===== src/rtl/fetch_pkg.sv =====
// Shared types and defaults for the instruction fetch unit.
// `ISIZE sets the instruction width and defaults to 32 bits.
`ifndef ISIZE
`define ISIZE 32
`endif

package fetch_pkg;
   localparam int FIFO_DEPTH_DEFAULT = 4;
   localparam int AW_DEFAULT = 8;

   typedef enum logic [1:0] {
      IDLE,
      RUN,
      DRAIN
   } state_t;

   typedef logic [`ISIZE-1:0] inst_t;
endpackage


===== src/rtl/fetch_unit_if.sv =====
// Instruction-memory read port plus decode handshake, grouped for the fetch unit.
interface fetch_unit_if
   import fetch_pkg::*;
#(
   parameter int AW = AW_DEFAULT
);
   logic          imem_en;
   logic [AW-1:0] imem_addr;
   inst_t         imem_rdata;
   inst_t         inst;
   logic [AW-1:0] inst_pc;
   logic          inst_valid;
   logic          inst_ready;

   modport master (
      output imem_en, imem_addr, inst, inst_pc, inst_valid,
      input  imem_rdata, inst_ready
   );

   modport slave (
      input  imem_en, imem_addr, inst, inst_pc, inst_valid,
      output imem_rdata, inst_ready
   );
endinterface


===== src/rtl/fetch_fifo.sv =====
// Synchronous FIFO of {pc, inst} entries; the head is presented combinationally
// and forced to zero while the buffer is empty.
module fetch_fifo
   import fetch_pkg::*;
#(
   parameter int DEPTH = FIFO_DEPTH_DEFAULT,
   parameter int AW    = AW_DEFAULT
) (
   input  logic                   clk,
   input  logic                   rst,
   input  logic                   push,
   input  logic [AW-1:0]          push_pc,
   input  inst_t                  push_inst,
   input  logic                   pop,
   output logic                   head_valid,
   output logic [AW-1:0]          head_pc,
   output inst_t                  head_inst,
   output logic [$clog2(DEPTH):0] count
);
   localparam int PW = $clog2(DEPTH);
   localparam int CW = PW + 1;
   localparam int EW = AW + $bits(inst_t);

   logic [EW-1:0] mem [DEPTH];
   logic [PW-1:0] wr_ptr;
   logic [PW-1:0] rd_ptr;
   logic [EW-1:0] head;

   // Power-of-two depth lets the pointers wrap naturally.
   always_ff @(posedge clk) begin
      if (rst) begin
         wr_ptr <= '0;
         rd_ptr <= '0;
         count  <= '0;
      end else begin
         if (push) begin
            mem[wr_ptr] <= {push_pc, push_inst};
            wr_ptr      <= wr_ptr + PW'(1);
         end
         if (pop) begin
            rd_ptr <= rd_ptr + PW'(1);
         end
         case ({push, pop})
            2'b10:   count <= count + CW'(1);
            2'b01:   count <= count - CW'(1);
            default: count <= count;
         endcase
      end
   end

   assign head       = mem[rd_ptr];
   assign head_valid = (count != '0);
   assign head_pc    = head_valid ? head[EW-1 -: AW] : '0;
   assign head_inst  = head_valid ? head[$bits(inst_t)-1:0] : '0;
endmodule


===== src/rtl/fetch_unit.sv =====
// Sequential instruction fetcher feeding a small decode buffer.
// Defining FETCH_PERF_EN adds the stall_cycles performance counter output.
module fetch_unit
   import fetch_pkg::*;
#(
   parameter int FIFO_DEPTH = FIFO_DEPTH_DEFAULT,
   parameter int AW         = AW_DEFAULT
) (
   input  logic          clk,
   input  logic          rst,
   input  logic          start,
   input  logic [AW-1:0] prog_len,
   fetch_unit_if.master  bus,
   output logic          busy,
   output logic          done
`ifdef FETCH_PERF_EN
   ,
   output logic [31:0]   stall_cycles
`endif
);
   localparam int CW = $clog2(FIFO_DEPTH) + 1;
   localparam int OW = CW + 1;

   state_t        state;
   logic [AW-1:0] pc;
   logic [AW-1:0] pc_next;
   logic [AW-1:0] len_q;
   logic [AW-1:0] ret_pc;
   logic          imem_en_q;
   logic          rd_pending;
   logic          done_q;
   logic          push;
   logic          pop;
   logic          head_valid;
   logic [AW-1:0] head_pc;
   inst_t         head_inst;
   logic [CW-1:0] fifo_count;
   logic [OW-1:0] count_next;
   logic [OW-1:0] occ_next;

   assign push       = rd_pending;
   assign pop        = head_valid && bus.inst_ready;
   assign pc_next    = pc + AW'(imem_en_q);
   assign count_next = {1'b0, fifo_count} + OW'(push) - OW'(pop);
   // Next cycle's buffer slots plus the read that will be returning then.
   assign occ_next   = count_next + OW'(imem_en_q);

   always_ff @(posedge clk) begin
      if (rst) begin
         state      <= IDLE;
         pc         <= '0;
         len_q      <= '0;
         ret_pc     <= '0;
         imem_en_q  <= 1'b0;
         rd_pending <= 1'b0;
         done_q     <= 1'b0;
      end else begin
         rd_pending <= imem_en_q;
         ret_pc     <= pc;
         case (state)
            IDLE: begin
               if (start) begin
                  pc        <= '0;
                  len_q     <= prog_len;
                  done_q    <= (prog_len == '0);
                  imem_en_q <= (prog_len != '0);
                  if (prog_len != '0) begin
                     state <= RUN;
                  end
               end
            end
            RUN: begin
               pc <= pc_next;
               if (pc_next == len_q) begin
                  state     <= DRAIN;
                  imem_en_q <= 1'b0;
               end else begin
                  imem_en_q <= (occ_next < OW'(FIFO_DEPTH));
               end
            end
            DRAIN: begin
               imem_en_q <= 1'b0;
               if ((count_next == '0) && !imem_en_q) begin
                  state  <= IDLE;
                  done_q <= 1'b1;
               end
            end
            default: begin
               state     <= IDLE;
               imem_en_q <= 1'b0;
            end
         endcase
      end
   end

   fetch_fifo #(
      .DEPTH (FIFO_DEPTH),
      .AW    (AW)
   ) u_fifo (
      .clk        (clk),
      .rst        (rst),
      .push       (push),
      .push_pc    (ret_pc),
      .push_inst  (bus.imem_rdata),
      .pop        (pop),
      .head_valid (head_valid),
      .head_pc    (head_pc),
      .head_inst  (head_inst),
      .count      (fifo_count)
   );

   assign bus.imem_en    = imem_en_q;
   assign bus.imem_addr  = pc;
   assign bus.inst       = head_inst;
   assign bus.inst_pc    = head_pc;
   assign bus.inst_valid = head_valid;
   assign busy           = (state != IDLE);
   assign done           = done_q;

`ifdef FETCH_PERF_EN
   always_ff @(posedge clk) begin
      if (rst || ((state == IDLE) && start)) begin
         stall_cycles <= '0;
      end else if (head_valid && !bus.inst_ready && (stall_cycles != '1)) begin
         stall_cycles <= stall_cycles + 32'd1;
      end
   end
`endif
endmodule


===== src/flat_wrapper.sv =====
// flat-port wrapper written by rule: the top's interface ports become plain ports
module fetch_unit_flat import fetch_pkg::*;
#(
   parameter int FIFO_DEPTH = FIFO_DEPTH_DEFAULT,
   parameter int AW         = AW_DEFAULT
)
  (clk, rst, start, prog_len, busy, done, bus_imem_en, bus_imem_addr, bus_inst, bus_inst_pc, bus_inst_valid, bus_imem_rdata, bus_inst_ready);
  fetch_unit_if #(.AW(AW)) bus_i ();
  input  logic clk;
  input  logic rst;
  input  logic start;
  input  logic [AW-1:0] prog_len;
  output logic busy;
  output logic done;
  output wire logic [$bits(bus_i.imem_en)-1:0] bus_imem_en;
  output wire logic [$bits(bus_i.imem_addr)-1:0] bus_imem_addr;
  output wire logic [$bits(bus_i.inst)-1:0] bus_inst;
  output wire logic [$bits(bus_i.inst_pc)-1:0] bus_inst_pc;
  output wire logic [$bits(bus_i.inst_valid)-1:0] bus_inst_valid;
  input wire logic [$bits(bus_i.imem_rdata)-1:0] bus_imem_rdata;
  input wire logic [$bits(bus_i.inst_ready)-1:0] bus_inst_ready;
  assign bus_imem_en = bus_i.imem_en;
  assign bus_imem_addr = bus_i.imem_addr;
  assign bus_inst = bus_i.inst;
  assign bus_inst_pc = bus_i.inst_pc;
  assign bus_inst_valid = bus_i.inst_valid;
  assign bus_i.imem_rdata = bus_imem_rdata;
  assign bus_i.inst_ready = bus_inst_ready;
  fetch_unit #(.FIFO_DEPTH(FIFO_DEPTH), .AW(AW)) u_core (.clk(clk), .rst(rst), .start(start), .prog_len(prog_len), .bus(bus_i), .busy(busy), .done(done));
endmodule

===== config.mk =====
export PLATFORM = ihp-sg13g2
export DESIGN_NAME = fetch_unit_flat
export DESIGN_NICKNAME = d
export VERILOG_FILES = /design/src/rtl/fetch_pkg.sv /design/src/rtl/fetch_unit_if.sv /design/src/rtl/fetch_fifo.sv /design/src/rtl/fetch_unit.sv /design/src/flat_wrapper.sv
export SDC_FILE = /design/constraint.sdc
export NUM_CORES = 1
export LEC_CHECK = 0
export ABC_AREA = 1
export BUFFER_PORTS_ARGS = -buffer_cell sg13g2_buf_1
export CAP_MARGIN = 0
export CORE_MARGIN = 24
export CORE_UTILIZATION = 40
export DETAILED_ROUTE_END_ITERATION = 7
export PLACE_DENSITY_LB_ADDON = 0.3
export SYNTH_ARGS = -nofsm -noshare
export SYNTH_HDL_FRONTEND = slang
export SYNTH_HIERARCHICAL = 1
export SYNTH_SLANG_ARGS = --single-unit

===== constraint.sdc =====
create_clock -name clk -period 2 [get_ports clk]
set_input_delay 0.4 -clock clk [delete_from_list [all_inputs] [get_ports clk]]
set_output_delay 0.4 -clock clk [all_outputs]
set_load 0.03 [all_outputs]

* Yosys cells after proc, flatten, opt, wreduce, memory -nomap -nowiden
Memories as Yosys holds them, arrays and structs flattened. A register that Yosys moved wholly into a read port is not among the register bits.
Index checks and enable logic that the tools add are counted.
Widths: inputs -> output; s select.
** Word-level totals
- Flip-flop bits (word level) :: 36
- Memory bits (read-only) :: 0
- Latch bits :: 0
- Memories :: 1
- Output and inout bits :: 52
- Memory bits (writable) :: 160
- Word-level logic and storage cells :: 66
** Cells by class
- Multiplexer cells :: 21
- Shifts and indexed selects :: 0
- Divide/modulo/power cells :: 0
- Add/sub/neg operators :: 8
- Bitwise gates (word level) :: 0
- Reduce and logical (&&, ||, !) cells :: 16
- Equal/unequal tests :: 9
- $mul :: 0
- Magnitude comparators :: 1
** Memory list
- u_core.u_fifo.mem :: depth 4, width 40, read ports 1, clocked after Yosys merged registers in 1, wr ports 1, RTL line fetch_fifo.sv:24 : logic [EW-1:0] mem [DEPTH];
** Operator list (number)
- $mux 32 :: 1
- $mux 8 :: 2
- $pmux 8 s2 :: 1
- $mux 2 :: 6
- $add 8x1->8 :: 1
- $eq 8x8->1 :: 1
- $logic_not 8->1 :: 1
- $reduce_bool 2->1 :: 4
- $reduce_bool 8->1 :: 1
- $mux 1 :: 7
- $ne 2x1->1 const B :: 3
- $pmux 2 s3 :: 1
- $pmux 3 s2 :: 1
- $add 2x1->2 const B :: 2
- $add 3x1->4 :: 1
- $add 4x1->4 :: 1
- $eq 2x1->1 const B :: 2
- $eq 2x2->1 const B :: 2
- $logic_not 4->1 :: 1
- $lt 4x3->1 const B :: 1
- $pmux 1 s2 :: 2
- $reduce_and 2->1 :: 2
- $reduce_and 4->1 :: 1
- $sub 4x1->4 :: 1
- 8 further kinds :: 9

* Depth between registers and ports, before layout
Gate-level depths: netlist of the first run.
- Depth in word-level cells :: 7
- Mapped depth :: 15

* Cells and area by module
Netlist of the first run, hierarchy kept.
** By module, submodules not included
- fetch_fifo :: times used 1, cells each 927, seq. area each 8279.1 um2, area an instance 15317.2 um2
- fetch_unit :: times used 1, cells each 193, seq. area each 1420.7 um2, area an instance 2768.8 um2

* Least setup slack after synthesis of the first run
No wires, ideal clock.
- Path kind :: register to register
- From :: register u_core.u_fifo.count[0]
- To :: register u_core.imem_en_q (netlist: u_core/bus.imem_en)
- Setup time :: 122 ps
- Path slack :: 377 ps
- Path buffers :: 1
- Cell stages (with the launch flop) :: 13
- Clock period less this slack :: 1623 ps
- Data arrival time :: 1501 ps
- Cells stage by stage :: dfrbpq_1 nor2_1 inv_1 nor2_2 buf_8 inv_1 nand2_1 nor2_1 xnor2_1 nor4_1 mux2_1 nand3_1 a21oi_1
** Between the ends
- Word-level cells in the longest chain between the ends :: 7
** Ends and longest elaborated chain
- start, declared :: RTL line fetch_fifo.sv:18 : output logic [$clog2(DEPTH):0] count
- start signal, assigned :: RTL line fetch_fifo.sv:44 : 2'b10: count <= count + CW'(1);
- start signal, assigned :: RTL line fetch_fifo.sv:45 : 2'b01: count <= count - CW'(1);
- start signal, assigned :: RTL line fetch_fifo.sv:46 : default: count <= count;
- $reduce_bool 3->1 :: RTL line fetch_fifo.sv:52 : assign head_valid = (count != '0);
- named net bus_inst_valid :: RTL line flat_wrapper.sv:19 : output wire logic [$bits(bus_i.inst_valid)-1:0] bus_inst_valid;
- $logic_and 1x1->1 :: RTL line fetch_unit.sv:42 : assign pop = head_valid && bus.inst_ready;
- $sub 4x1->4 :: RTL line fetch_unit.sv:44 : assign count_next = {1'b0, fifo_count} + OW'(push) - OW'(pop);
- $add 4x1->4 :: RTL line fetch_unit.sv:46 : assign occ_next = count_next + OW'(imem_en_q);
- $lt 4x3->1 :: RTL line fetch_unit.sv:78 : imem_en_q <= (occ_next < OW'(FIFO_DEPTH));
- $mux 1 :: RTL line fetch_unit.sv:74 : if (pc_next == len_q) begin
- $pmux 1 s2 :: RTL line fetch_unit.sv:60 : case (state)
- end signal, assigned :: RTL line fetch_unit.sv:66 : imem_en_q <= (prog_len != '0);
- end signal, assigned :: RTL line fetch_unit.sv:78
- end, declared :: RTL line fetch_unit.sv:29 : logic imem_en_q;
The timed path passes the listed nets, and every way through them passes these cells.
A chain may end at the register's enable or synchronous reset.

* Worst setup path in the final report of the first run
- From :: register u_core.u_fifo.count[1]
- To :: output bus_inst[3]
** Between the ends
- Word-level cells in the longest chain between the ends :: 2
** Ends and longest elaborated chain
- $reduce_bool 3->1 :: RTL line fetch_fifo.sv:52
- $mux 32 :: RTL line fetch_fifo.sv:54 : assign head_inst = head_valid ? head[$bits(inst_t)-1:0] : '0;
- end, declared :: RTL line flat_wrapper.sv:17 : output wire logic [$bits(bus_i.inst)-1:0] bus_inst;
No other way between the ends.

==> impl_metrics.prom, run 1 <==
# TYPE chip_impl_metric gauge
chip_impl_metric{name="vias_in_the_first_global_route",unit=""} 8200
chip_impl_metric{name="totalWireLength",unit="µm"} 32200
chip_impl_metric{name="grt_start_max_net_pins",unit=""} 17
chip_impl_info{name="synth.largest_area_cell",value="sg13g2_dfrbpq_1"} 1
chip_impl_metric{name="die_w",unit="µm"} 261
chip_impl_metric{name="report.power.total",unit="mW"} 12.6
chip_impl_info{name="worstHoldEndpoint",value="u_core/len_q[5]"} 1
chip_impl_metric{name="worst-r2r-cell-count",unit=""} 14
chip_impl_metric{name="worst_hold_path.num_cells",unit=""} 3
chip_impl_metric{name="finClkSkew",unit="ns"} 0.00522
chip_impl_info{name="cp_common_cell",value="sg13g2_buf_4"} 1
chip_impl_metric{name="wl_per_cell",unit="µm"} 21.3
chip_impl_metric{name="synth_seq_cells",unit=""} 198
chip_impl_metric{name="cts_hold_repair.buffers",unit=""} 0
chip_impl_metric{name="final_layout_size_suffix_gt1_frac",unit=""} 0.0588
chip_impl_metric{name="height_of_the_chip",unit="µm"} 261
chip_impl_info{name="worstHoldStart",value="prog_len[5]"} 1
chip_impl_metric{name="post_layout_nonfiller_instances",unit=""} 1514
chip_impl_info{name="tritoncts",value="built"} 1
chip_impl_info{name="violations",value="fanout limit"} 1
chip_impl_metric{name="tapcell.inserted",unit=""} 0
chip_impl_metric{name="cts_num_sinks",unit=""} 198
chip_impl_metric{name="drt_drc_violations_left",unit=""} 0
chip_impl_metric{name="clk_transition_reported_paths",unit="ns"} 0.03
chip_impl_metric{name="timing.setup.tns",unit="ns"} 0
chip_impl_metric{name="synth_seq_area_share",unit=""} 0.536
chip_impl_metric{name="synth_top_area_frac",unit=""} 0.536
chip_impl_metric{name="synth_area",unit="µm²"} 18100
chip_impl_metric{name="synth_unique_cells",unit=""} 30
chip_impl_metric{name="antenna_found_initial",unit=""} 0
chip_impl_metric{name="syn-instance-count",unit=""} 1120
chip_impl_metric{name="design.die.area",unit="µm²"} 67900
chip_impl_info{name="holdCritPathClass",value="input port to flip-flop"} 1
chip_impl_metric{name="worst-slew-pin-transition",unit="ns"} 0.231
chip_impl_metric{name="initialDrtViolationCount",unit=""} 356
chip_impl_info{name="run_status",value="finished, violations left"} 1
chip_impl_metric{name="slew_viol_final",unit=""} 0
chip_impl_metric{name="h-tree-depth",unit=""} 5
chip_impl_metric{name="hold_viol_final",unit=""} 0
chip_impl_metric{name="dp.cells",unit=""} 1457
chip_impl_info{name="yosys_most_used_dff",value="sg13g2_dfrbpq_1"} 1
chip_impl_metric{name="fmax",unit="MHz"} 542
chip_impl_metric{name="path_max_fanout",unit=""} 8
chip_impl_metric{name="power.density_cell_area",unit="nW/µm²"} 591
chip_impl_metric{name="fin_nets",unit=""} 1554
chip_impl_metric{name="core",unit="µm²"} 44100
chip_impl_metric{name="start_util",unit=""} 0.410
chip_impl_metric{name="grt_overflow_total",unit=""} 0
chip_impl_metric{name="placement_rows",unit=""} 55
chip_impl_metric{name="diodes",unit=""} 0
chip_impl_info{name="worst_r2r_endpoint",value="u_core/state[1]"} 1
chip_impl_metric{name="maxSlewHeadroom",unit=""} 0.908
chip_impl_metric{name="period_share",unit=""} 0.922
chip_impl_metric{name="avgSynthCellArea",unit="µm²"} 16.1
chip_impl_metric{name="critPathArrivalTime",unit="ns"} 1.44
chip_impl_metric{name="cts-buffers-inserted",unit=""} 49
chip_impl_metric{name="r2r_slack",unit="ns"} 0.21
chip_impl_metric{name="cp_slowest_stage_delay",unit="ns"} 0.23
chip_impl_metric{name="port_buffers",unit=""} 95
chip_impl_metric{name="data_required_time_of_the_worst_path",unit="ns"} 1.60
chip_impl_info{name="crit_path_cell_trace",value="nor2_1 -> inv_1 -> nor2_2 -> buf_4 -> buf_4 -> buf_4 -> a21oi_1 -> buf_1"} 1
chip_impl_metric{name="max-vdd-ir-drop",unit="mV"} 10.9
chip_impl_metric{name="dp_hpwl",unit="µm"} 25000
chip_impl_metric{name="io-pin-count",unit=""} 96
chip_impl_metric{name="clk-insertion-delay-late",unit="ns"} 0.37
chip_impl_metric{name="ctsLongestPathBuffers",unit=""} 3
chip_impl_metric{name="max_fanout_violation_count",unit=""} 1
chip_impl_metric{name="vias",unit=""} 7951
chip_impl_metric{name="final.min_clock_period",unit="ns"} 1.84
chip_impl_info{name="crit_path_top_delay_cell",value="sg13g2_dfrbpq_1"} 1
chip_impl_metric{name="area_growth_syn_to_layout",unit="%"} 17.9
chip_impl_info{name="timing.critical_path.to_type",value="primary output"} 1
chip_impl_metric{name="routabilityCongestion",unit=""} 0.517
chip_impl_metric{name="grt_pass1_wl",unit="µm"} 51600
chip_impl_info{name="timing_worst_setup_path_type",value="flip-flop to primary output"} 1
chip_impl_info{name="rsz0062_at_grt",value="false"} 1
chip_impl_info{name="cts-root-buf",value="sg13g2_buf_8"} 1
chip_impl_metric{name="detail-route-antenna-nets",unit=""} 0
chip_impl_metric{name="drt-vias-per-instance",unit=""} 5.25
chip_impl_metric{name="drv.max_cap_violation_count",unit=""} 0
chip_impl_metric{name="ys.warnings.count",unit=""} 5
chip_impl_metric{name="layout.filler_cells",unit=""} 2676
chip_impl_metric{name="total_leakage_power",unit="nW"} 1510
chip_impl_info{name="worst_setup_path_start_kind",value="flip-flop"} 1
chip_impl_metric{name="setup_viol",unit=""} 0
chip_impl_metric{name="grt.total_usage",unit=""} 0.0633
chip_impl_info{name="synth_top_cells_by_area",value="sg13g2_dfrbpq_1 54%, sg13g2_o21ai_1 11%, sg13g2_nand2_1 8.5%"} 1
chip_impl_info{name="worstReg2RegStart",value="u_core/u_fifo/count[1]"} 1
chip_impl_metric{name="dr.pass1.iters",unit=""} 4
==> power breakdown <==
part           internal, mW  switching [mW]
registers              6.20           0.213
clock network          2.38            1.19
logic                 0.937            1.67
total                  9.52            3.08
==> critical path, delay by kind of cell, from the launching register on <==
| family | cells | cell delay (ns) |
|---|---|---|
| compound gates | 1 | 0.04 |
| buf+inv | 5 | 0.61 |
| flops | 1 | 0.23 |
| simple gates | 2 | 0.19 |
==> flip-flops by register name, summed over array words and instances, names as in the netlist, named ones only <==
signal                flops
u_core/state              2
u_core/u_fifo/wr_ptr      2
u_core/u_fifo/count       3
u_core/len_q              8
u_core/bus.imem_addr      8
u_core/bus.imem_en        1
u_core/done               1
u_core/u_fifo/mem       160
u_core/ret_pc             8
u_core/push               1
u_core/u_fifo/rd_ptr      2
==> cells in the mapped netlist, drive strengths merged, types with 3 or more instances <==
cell,n
buf,71
nor2,30
and2,3
xnor2,8
dfrbpq,198
nor4,4
nand4,4
nor3,5
o21ai,220
inv,117
a21oi,98
nand3,51
nor2b,4
nand2,219
nand2b,81
==> layer usage <==
| metal | track usage | vias up | wire length [µm] |
|---|---|---|---|
| Metal5 | 0 | - | 0 |
| Metal4 | 0 | 0 | 233 |
| Metal3 | 0.106 | 63 | 14600 |
| Metal2 | 0.152 | 3505 | 17400 |
| Metal1 | - | 4383 | - |
==> layout make-up <==
class                           instances  area [µm²]  area share
Multi-Input combinational cell        732        6320       0.296
Clock inverter                          6        32.7     0.00153
Sequential cell                       198        9700       0.455
Tie cell                              198        1440      0.0674
Timing Repair Buffer                  214        1670      0.0782
Inverter                              117         659      0.0309
Clock buffer                           49        1500      0.0706
==> kinds of logic after synthesis <==
group,after synthesis,share of synthesized area
AO/OA/AOI/OAI,319,0.160
XOR/XNOR,10,0.00803
buffers and inverters,188,0.114
flip-flops,198,0.536
multiplexers,1,0.00100
other,2,0.000803
AND/OR/NAND/NOR,402,0.180
==> how the worst max path moves through the flow <==
stage	start	endpoint	slack (ns)	depth (start not counted)
2_1_floorplan	u_core/u_fifo/count[0]	u_core/bus.imem_en	0.38	12
6_report	u_core/u_fifo/count[1]	bus_inst[3]	0.16	8
3_5_place_dp	u_core/u_fifo/count[0]	bus_inst[12]	0.26	8
5_1_grt	u_core/u_fifo/count[1]	bus_inst[27]	0.008	7
3_3_place_gp	u_core/u_fifo/count[0]	bus_inst[10]	0.28	8
4_1_cts	u_core/u_fifo/count[0]	bus_inst[14]	0.02	7
==> per-stage QoR <==
stage          hold slack [ns]  worst slack (ns)  cell area [µm²]   util
2_1_floorplan            0.264             0.377            19500      -
3_3_place_gp             0.274             0.283            19700  0.447
3_5_place_dp             0.279             0.258            19700  0.447
4_1_cts                  0.217            0.0154            21300  0.483
5_1_grt                  0.213           0.00769            21300  0.483
6_report                 0.241             0.156            21300  0.483
==> cells in the final DEF, fill, tap and decap left out, drive strengths merged <==
cell type | Yosys | layout
nor2 | 30 | 30
xnor2 | 8 | 8
mux2 | 1 | 1
nand2 | 219 | 219
o21ai | 220 | 220
dfrbpq | 198 | 198
tiehi | 2 | 198
nor2b | 4 | 4
a21o | 1 | 1
a21oi | 98 | 98
nor4 | 4 | 4
nand2b | 81 | 81
nand4 | 4 | 4
xor2 | 2 | 2
nor3 | 5 | 5
inv | 117 | 123
and2 | 3 | 3
nand3 | 51 | 51
and3 | 1 | 1
buf | 71 | 263
==> repair_timing <==
item	4_1_cts	5_1_grt
endpoints found under the hold margin	0	0
pin swaps	1	0
setup buffers	2	0
endpoints found under the setup margin	8	17
gates resized for setup	2	15
cloned	0	0
Power figures use the tool's default switching activity.
==> inputs of run 2 (changes only) <==
--- a/config.mk
+++ b/config.mk
@@ -5,11 +5,11 @@
 export SDC_FILE = /design/constraint.sdc
 export NUM_CORES = 1
 export LEC_CHECK = 0
-export ABC_AREA = 1
 export BUFFER_PORTS_ARGS = -buffer_cell sg13g2_buf_1
 export CAP_MARGIN = 0
 export CORE_MARGIN = 24
 export CORE_UTILIZATION = 40
+export CTS_BUF_LIST = sg13g2_buf_4 sg13g2_buf_8
 export DETAILED_ROUTE_END_ITERATION = 7
 export PLACE_DENSITY_LB_ADDON = 0.3
 export SYNTH_ARGS = -nofsm -noshare
==> run 2 against run 1 <==
The run still ends with fanout limit unresolved. First-iteration DRC count down 47%. Via count down 30%. Count of clock-buffer cells in the layout unchanged. Total power down 2.7%. Largest power group unchanged. Highest routed layer unchanged.
==> impl_metrics.prom, run 2 <==
# TYPE chip_impl_metric gauge
chip_impl_metric{name="metal3_wirelength",unit="µm"} 12700
chip_impl_metric{name="maxSlewHeadroom",unit=""} 0.803
chip_impl_metric{name="vias_in_the_first_global_route",unit=""} 6183
chip_impl_metric{name="post_dp_cell_area",unit="µm²"} 18900
chip_impl_info{name="rsz0062_at_grt",value="false"} 1
chip_impl_info{name="holdCritPathClass",value="input port to flip-flop"} 1
chip_impl_metric{name="ctsLongestPathBuffers",unit=""} 3
chip_impl_info{name="synthTopCellsByCount",value="198 x sg13g2_dfrbpq_1, 165 x sg13g2_mux2_1, 53 x sg13g2_nor2b_1, 40 x sg13g2_mux4_1, 32 x sg13g2_nand2_1"} 1
chip_impl_metric{name="vias",unit=""} 5582
chip_impl_metric{name="path_max_fanout",unit=""} 8
chip_impl_metric{name="height_of_the_chip",unit="µm"} 254
chip_impl_metric{name="place_worst_setup_slack",unit="ns"} 0.332
chip_impl_metric{name="wl_metal4",unit="µm"} 110
chip_impl_metric{name="cp_slowest_stage_delay",unit="ns"} 0.28
chip_impl_info{name="yosys.cell_count.top_type",value="sg13g2_dfrbpq_1"} 1
chip_impl_metric{name="synth_compound_area_frac",unit=""} 0.0266
chip_impl_metric{name="total_leakage_power",unit="nW"} 1430
chip_impl_metric{name="synth_unique_cells",unit=""} 33
chip_impl_metric{name="grt_pass1_wl",unit="µm"} 42000
chip_impl_metric{name="fraction_of_synthesized_cell_area_in_xor_and_xnor_cells",unit=""} 0.0103
chip_impl_metric{name="yosys-mux-area-fraction",unit=""} 0.266
chip_impl_metric{name="final_layout_size_suffix_gt1_frac",unit=""} 0.0763
chip_impl_metric{name="initialDrtViolationCount",unit=""} 189
chip_impl_metric{name="synth_area",unit="µm²"} 17000
chip_impl_metric{name="die_w",unit="µm"} 254
chip_impl_metric{name="synth_seq_area_share",unit=""} 0.572
chip_impl_metric{name="slew_viol_final",unit=""} 0
chip_impl_metric{name="core",unit="µm²"} 41300
chip_impl_info{name="timing.critical_path.to_type",value="primary output"} 1
chip_impl_info{name="synth.largest_area_cell",value="sg13g2_dfrbpq_1"} 1
chip_impl_metric{name="worst-slew-pin-transition",unit="ns"} 0.493
chip_impl_info{name="final_cell_mix",value="198 x sg13g2_tiehi, 197 x sg13g2_dfrbpq_1, 165 x sg13g2_mux2_1"} 1
chip_impl_metric{name="diodes",unit=""} 0
chip_impl_metric{name="power.density_cell_area",unit="nW/µm²"} 610
chip_impl_metric{name="fin_area",unit="µm²"} 20100
chip_impl_metric{name="setup_repair_bufs_after_cts",unit=""} 0
chip_impl_metric{name="cts-buffers-inserted",unit=""} 49
chip_impl_metric{name="final.min_clock_period",unit="ns"} 1.80
chip_impl_metric{name="grt_start_max_net_pins",unit=""} 17
chip_impl_metric{name="h-tree-depth",unit=""} 5
chip_impl_metric{name="timing.setup.tns",unit="ns"} 0
chip_impl_metric{name="design.die.area",unit="µm²"} 64500
chip_impl_metric{name="yosys.area_share.simple",unit=""} 0.0820
chip_impl_metric{name="port_buffers",unit=""} 95
chip_impl_info{name="crit_path_cell_trace",value="buf_8 -> buf_4 -> mux4_1 -> nor2b_1 -> buf_1"} 1
chip_impl_info{name="run_status",value="finished, violations left"} 1
chip_impl_metric{name="layout.filler_cells",unit=""} 2284
chip_impl_info{name="violations",value="fanout limit"} 1
chip_impl_metric{name="tapcell.inserted",unit=""} 0
chip_impl_metric{name="totalWireLength",unit="µm"} 27100
chip_impl_metric{name="fmax",unit="MHz"} 554
chip_impl_metric{name="detail-route-antenna-nets",unit=""} 0
chip_impl_metric{name="synth_top_area_frac",unit=""} 0.572
chip_impl_metric{name="io-pin-count",unit=""} 96
chip_impl_metric{name="layout_setup_ws",unit="ns"} 0.195
chip_impl_metric{name="drt-vias-per-instance",unit=""} 5.39
chip_impl_info{name="most_common_library_cell_in_the_layout_ignoring_fill_and_taps",value="sg13g2_tiehi"} 1
chip_impl_metric{name="regArea",unit="µm²"} 9700
chip_impl_metric{name="hold_viol_final",unit=""} 0
chip_impl_metric{name="data_required_time_of_the_worst_path",unit="ns"} 1.60
chip_impl_metric{name="cts_num_sinks",unit=""} 198
chip_impl_metric{name="grt_overflow_total",unit=""} 0
chip_impl_info{name="synth_top_cells_by_area",value="sg13g2_dfrbpq_1 57%, sg13g2_mux2_1 18%, sg13g2_mux4_1 9.0%"} 1
chip_impl_metric{name="clk-insertion-delay-late",unit="ns"} 0.31
chip_impl_metric{name="area_growth_syn_to_layout",unit="%"} 18.6
chip_impl_info{name="cts-root-buf",value="sg13g2_buf_8"} 1
chip_impl_metric{name="start_util",unit=""} 0.411
chip_impl_metric{name="critPathArrivalTime",unit="ns"} 1.40
chip_impl_metric{name="wirelength_metal2",unit="µm"} 14300
chip_impl_metric{name="max-vdd-ir-drop",unit="mV"} 8.25
chip_impl_metric{name="grt.total_usage",unit=""} 0.0563
chip_impl_metric{name="routabilityCongestion",unit=""} 0.516
chip_impl_metric{name="max_reg_flops",unit=""} 160
chip_impl_metric{name="setup_viol",unit=""} 0
chip_impl_metric{name="period_share",unit=""} 0.902
chip_impl_metric{name="multiInputGateArea",unit="µm²"} 6540
chip_impl_info{name="yosys_most_used_dff",value="sg13g2_dfrbpq_1"} 1
chip_impl_metric{name="finClkSkew",unit="ns"} 0.0101
chip_impl_info{name="max_flop_register",value="u_core/u_fifo/mem"} 1
chip_impl_metric{name="ys.warnings.count",unit=""} 5
chip_impl_metric{name="placement_rows",unit=""} 53
chip_impl_metric{name="avgSynthCellArea",unit="µm²"} 25.4
chip_impl_metric{name="drv.max_cap_violation_count",unit=""} 0
chip_impl_info{name="dominant_combinational_cell_family_by_area_after_synthesis",value="multiplexers"} 1
chip_impl_metric{name="report.power.total",unit="mW"} 12.3
chip_impl_metric{name="clk_transition_reported_paths",unit="ns"} 0.03
chip_impl_info{name="tritoncts",value="built"} 1
chip_impl_metric{name="drt_drc_violations_left",unit=""} 0
chip_impl_metric{name="dr.pass1.iters",unit=""} 4
chip_impl_info{name="worst_setup_path_start_kind",value="flip-flop"} 1
chip_impl_metric{name="syn-instance-count",unit=""} 669
chip_impl_metric{name="fin_nets",unit=""} 1075
chip_impl_info{name="timing_worst_setup_path_type",value="flip-flop to primary output"} 1
chip_impl_metric{name="synth_seq_cells",unit=""} 198
chip_impl_metric{name="dp_hpwl",unit="µm"} 20400
chip_impl_metric{name="wl_per_cell",unit="µm"} 26.2
chip_impl_metric{name="antenna_found_initial",unit=""} 0
chip_impl_info{name="crit_path_top_delay_cell",value="sg13g2_mux4_1"} 1
chip_impl_metric{name="max_fanout_violation_count",unit=""} 1
-- run 2: changes by cell type in the layout (fill, tap and decap cells not counted), moves of 42 or more --
cell             previous run  this run
sg13g2_nand2b_1            81         5
sg13g2_mux2_1               1       165
sg13g2_nand2_1            212        32
sg13g2_nor2b_1              4        53
sg13g2_nand3_1             51         9
sg13g2_inv_1              119        16
sg13g2_buf_1              190       134
sg13g2_o21ai_1            220        18
sg13g2_a21oi_1             98        16
-- run 2: worst max-delay path: cells and delay by family (launching register included) --
family,cells,cell delay (ns)
muxes,1,0.28
DFF,1,0.27
and+or+nand+nor,1,0.08
buffers and inverters,3,0.45
-- run 2: final cells by class --
| cell class | count | area share |
|---|---|---|
| sequential | 198 | 0.482 |
| multi-input combinational | 418 | 0.325 |
| tie | 198 | 0.0714 |
| timing repair buffer | 156 | 0.0598 |
| clock buffer | 49 | 0.0574 |
| inverter | 10 | 0.00271 |
| clock inverter | 6 | 0.00162 |
-- run 2: logic make-up after synthesis --
kind of cell,after synthesis
buffers and inverters,51
multiplexers,205
AO/OA/AOI/OAI,45
flip-flops,198
AND/OR/NAND/NOR,156
XOR/XNOR,12
other,2
-- run 2: routing by layer --
metal   GRT usage  vias up  part of all wire
Metal1          -     3121                 -
Metal2      0.132     2434              0.53
Metal3     0.0965       27              0.47
Metal4          0        0            0.0041
Metal5          0        -                 0
-- run 2: stage by stage --
step	instances	util	hold WS, ns
floorplan	865	-	0.286
global placement	980	0.459	0.298
detailed placement	980	0.459	0.302
CTS	1035	0.488	0.240
global route	1035	0.488	0.238
finish	1035	0.488	0.270
-- run 2: worst paths after layout --
| kind | to | slack, ns | cells after the start | start |
|---|---|---|---|---|
| min reg2reg | u_core/len_q[7] | 0.31 | 2 | u_core/len_q[7] |
| max reg2reg | u_core/state[1] | 0.45 | 6 | u_core/bus.imem_en |
| min | u_core/len_q[7] | 0.27 | 3 | prog_len[7] |
| max | bus_inst[10] | 0.20 | 5 | flip-flop |
-- run 2: timing repair --
item | 4_1_cts | 5_1_grt
hold buffers | 0 | 0
gates resized for setup | 0 | 4
endpoints found under the setup margin | 0 | 18
-- run 2: where the power goes --
group,internal [mW],switching [mW]
logic,1.37,1.27
registers,6.45,0.280
clock network,1.80,1.10
==> inputs of run 3 (changes only) <==
--- a/config.mk
+++ b/config.mk
@@ -5,6 +5,7 @@
 export SDC_FILE = /design/constraint.sdc
 export NUM_CORES = 1
 export LEC_CHECK = 0
+export ABC_AREA = 1
 export BUFFER_PORTS_ARGS = -buffer_cell sg13g2_buf_1
 export CAP_MARGIN = 0
 export CORE_MARGIN = 24
@@ -12,7 +13,7 @@
 export CTS_BUF_LIST = sg13g2_buf_4 sg13g2_buf_8
 export DETAILED_ROUTE_END_ITERATION = 7
 export PLACE_DENSITY_LB_ADDON = 0.3
+export SETUP_SLACK_MARGIN = 0.2
 export SYNTH_ARGS = -nofsm -noshare
 export SYNTH_HDL_FRONTEND = slang
-export SYNTH_HIERARCHICAL = 1
 export SYNTH_SLANG_ARGS = --single-unit
==> run 3 against run 2 <==
The flow still finishes with violations (fanout limit). Die area increased by 1.6%. Via count up 41%. Core utilization increased by 1.4 points.
==> impl_metrics.prom, run 3 <==
# TYPE chip_impl_metric gauge
chip_impl_info{name="yosys_most_used_dff",value="sg13g2_dfrbpq_1"} 1
chip_impl_metric{name="hold_viol_final",unit=""} 0
chip_impl_metric{name="synth_seq_area_share",unit=""} 0.561
chip_impl_info{name="holdCritPathClass",value="input port to flip-flop"} 1
chip_impl_metric{name="h-tree-depth",unit=""} 5
chip_impl_metric{name="ys.warnings.count",unit=""} 1
chip_impl_metric{name="ctsLongestPathBuffers",unit=""} 3
chip_impl_metric{name="synth_unique_cells",unit=""} 26
chip_impl_info{name="worstHoldStart",value="bus_imem_rdata[16]"} 1
chip_impl_metric{name="height_of_the_chip",unit="µm"} 256
chip_impl_metric{name="vias",unit=""} 7843
chip_impl_metric{name="wl_per_cell",unit="µm"} 21.1
chip_impl_metric{name="grt_overflow_total",unit=""} 0
chip_impl_metric{name="drv.max_cap_violation_count",unit=""} 0
chip_impl_metric{name="antenna_found_initial",unit=""} 0
chip_impl_info{name="synth_top_cells_by_area",value="sg13g2_dfrbpq_1 56%, sg13g2_o21ai_1 11%, sg13g2_nand2_1 8.9%"} 1
chip_impl_info{name="yosys.cell_count.top_type",value="sg13g2_o21ai_1"} 1
chip_impl_metric{name="max-vdd-ir-drop",unit="mV"} 13.5
chip_impl_metric{name="fin_nets",unit=""} 1547
chip_impl_metric{name="period_share",unit=""} 0.850
chip_impl_metric{name="cts-buffers-inserted",unit=""} 49
chip_impl_metric{name="dp_hpwl",unit="µm"} 24500
chip_impl_metric{name="routabilityCongestion",unit=""} 0.512
chip_impl_info{name="synth.largest_area_cell",value="sg13g2_dfrbpq_1"} 1
chip_impl_metric{name="hold-worst-slack",unit="ns"} 0.258
chip_impl_metric{name="grt_start_max_net_pins",unit=""} 17
chip_impl_metric{name="regArea",unit="µm²"} 9700
chip_impl_metric{name="area_growth_syn_to_layout",unit="%"} 23.2
chip_impl_metric{name="cts_num_sinks",unit=""} 198
chip_impl_metric{name="multiInputGateArea",unit="µm²"} 6390
chip_impl_metric{name="timing.setup.tns",unit="ns"} 0
chip_impl_metric{name="clk-insertion-delay-late",unit="ns"} 0.31
chip_impl_metric{name="design.die.area",unit="µm²"} 65500
chip_impl_info{name="worst_setup_path_start_kind",value="flip-flop"} 1
chip_impl_metric{name="port_buffers",unit=""} 95
chip_impl_metric{name="slew_viol_final",unit=""} 0
chip_impl_metric{name="avgSynthCellArea",unit="µm²"} 15.6
chip_impl_info{name="final_cell_mix",value="213 x sg13g2_o21ai_1, 212 x sg13g2_nand2_1, 198 x sg13g2_tiehi"} 1
chip_impl_metric{name="grt_pass1_wl",unit="µm"} 50400
chip_impl_info{name="most_common_library_cell_in_the_layout_ignoring_fill_and_taps",value="sg13g2_o21ai_1"} 1
chip_impl_info{name="violations",value="fanout limit"} 1
chip_impl_metric{name="placement_rows",unit=""} 54
chip_impl_metric{name="totalWireLength",unit="µm"} 31800
chip_impl_info{name="timing.critical_path.to_type",value="primary output"} 1
chip_impl_info{name="run_status",value="finished, violations left"} 1
chip_impl_metric{name="total_leakage_power",unit="nW"} 1410
chip_impl_info{name="max_flop_register",value="u_core.u_fifo.mem"} 1
chip_impl_metric{name="core",unit="µm²"} 42400
chip_impl_metric{name="detail-route-antenna-nets",unit=""} 0
chip_impl_info{name="worstReg2RegStart",value="u_core.bus.imem_addr[0]"} 1
chip_impl_metric{name="power.density_cell_area",unit="nW/µm²"} 555
chip_impl_metric{name="diodes",unit=""} 0
chip_impl_metric{name="drt-vias-per-instance",unit=""} 5.20
chip_impl_info{name="timing_worst_setup_path_type",value="flip-flop to primary output"} 1
chip_impl_metric{name="worst-slew-pin-transition",unit="ns"} 0.429
chip_impl_metric{name="final.min_clock_period",unit="ns"} 1.70
chip_impl_metric{name="die_w",unit="µm"} 256
chip_impl_metric{name="max_fanout_violation_count",unit=""} 1
chip_impl_info{name="rsz0062_at_grt",value="true"} 1
chip_impl_metric{name="setup_viol",unit=""} 0
chip_impl_metric{name="final_layout_size_suffix_gt1_frac",unit=""} 0.0922
chip_impl_metric{name="post_dp_cell_area",unit="µm²"} 19800
chip_impl_metric{name="io-pin-count",unit=""} 96
chip_impl_info{name="cts-root-buf",value="sg13g2_buf_8"} 1
chip_impl_metric{name="grt.total_usage",unit=""} 0.0649
chip_impl_metric{name="critPathArrivalTime",unit="ns"} 1.30
chip_impl_metric{name="finClkSkew",unit="ns"} 0.0102
chip_impl_metric{name="dr.pass1.iters",unit=""} 5
chip_impl_metric{name="clk_transition_reported_paths",unit="ns"} 0.03
chip_impl_metric{name="fmax",unit="MHz"} 588
chip_impl_info{name="tritoncts",value="built"} 1
chip_impl_metric{name="maxSlewHeadroom",unit=""} 0.829
chip_impl_metric{name="max_reg_flops",unit=""} 160
chip_impl_metric{name="vias_in_the_first_global_route",unit=""} 8216
chip_impl_metric{name="syn-instance-count",unit=""} 1111
chip_impl_metric{name="path_max_fanout",unit=""} 7
chip_impl_metric{name="data_required_time_of_the_worst_path",unit="ns"} 1.60
chip_impl_metric{name="synth_area",unit="µm²"} 17300
chip_impl_info{name="synthTopCellsByCount",value="213 x sg13g2_o21ai_1, 212 x sg13g2_nand2_1, 198 x sg13g2_dfrbpq_1, 109 x sg13g2_inv_1, 83 x sg13g2_nand2b_1"} 1
chip_impl_metric{name="initialDrtViolationCount",unit=""} 322
chip_impl_metric{name="layout.filler_cells",unit=""} 2525
chip_impl_metric{name="synth_top_area_frac",unit=""} 0.561
chip_impl_metric{name="synth_seq_cells",unit=""} 198
chip_impl_metric{name="start_util",unit=""} 0.408
chip_impl_metric{name="fin_area",unit="µm²"} 21300
chip_impl_metric{name="drt_drc_violations_left",unit=""} 0
chip_impl_metric{name="tapcell.inserted",unit=""} 0
## run 3: cell count changes in the layout (fill, tap and decap cells not counted), sizes merged, moves of 6 or more
cell	delta
o21ai	+195
nand2	+183
nand3	+48
buf	+66
mux4	-40
mux2	-165
inv	+100
nand2b	+77
a21o	+36
nor2b	-46
xor2	-6
a21oi	+47
## run 3: metrics by stage
step,total power [mW],setup WS [ns],cells,util
after global routing,12.4,0.160,1507,0.502
after CTS,11.8,0.206,1503,0.496
after global placement,8.71,0.365,1446,0.466
final,11.8,0.300,1507,0.502
after floorplan,7.96,0.583,1308,-
after detailed placement,8.75,0.344,1446,0.466
## run 3: path summary, 6_finish.rpt
kind / to / slack [ns] / depth (start not counted)
max: bus_inst[1] / 0.30 / 7
min: u_core.u_fifo.mem[3][16] / 0.26 / 3
max reg2reg: u_core.bus.imem_en / 0.41 / 11
min reg2reg: u_core.u_fifo.mem[3][38] / 0.28 / 2
## run 3: repair_timing
item / in CTS / in global routing
cloned: 0 / 0
hold buffers: 0 / 0
gates resized for setup: 43 / 46
pin swaps: 1 / 3
endpoints found under the setup margin: 37 / 39
setup buffers: 2 / 4
## run 3: worst max-delay path, stage by stage (launching register included)
cell and delay, ns:
sg13g2_dfrbpq_2 0.26, sg13g2_buf_8 0.11, sg13g2_buf_4 0.11, sg13g2_buf_4 0.11, sg13g2_o21ai_1 0.07, sg13g2_a21o_1 0.12
sg13g2_a21oi_1 0.08, sg13g2_buf_2 0.14
## run 3: per-layer routing
metal / track usage / wire length, µm
Metal2: 0.156 / 16700
Metal3: 0.108 / 14500
Metal4: 0.000465 / 547
Metal5: 0 / 0
## run 3: logic make-up after synthesis
| group | share of synthesized area |
|---|---|
| buffers and inverters | 0.0701 |
| xor gates and xnor gates | 0.00588 |
| DFF | 0.561 |
| and+or+nand+nor | 0.185 |
| other | 0.000420 |
| AOI/OAI and AO/OA | 0.177 |
## run 3: report_power, final
part / switching [mW] / total, mW / internal, mW
Combinational: 1.63 / 2.66 / 1.03
Clock: 1.09 / 2.89 / 1.80
Sequential: 0.188 / 6.27 / 6.09
Total: 2.91 / 11.8 / 8.92
## run 3: area by class of cell
cell class              count  share of cell area
repair buffers            222              0.0925
multi-input cells         724               0.300
clock inverters             6             0.00153
clock buffers              49              0.0542
flip-flops and latches    198               0.455
tie cells                 198              0.0675
inverters                 110              0.0287
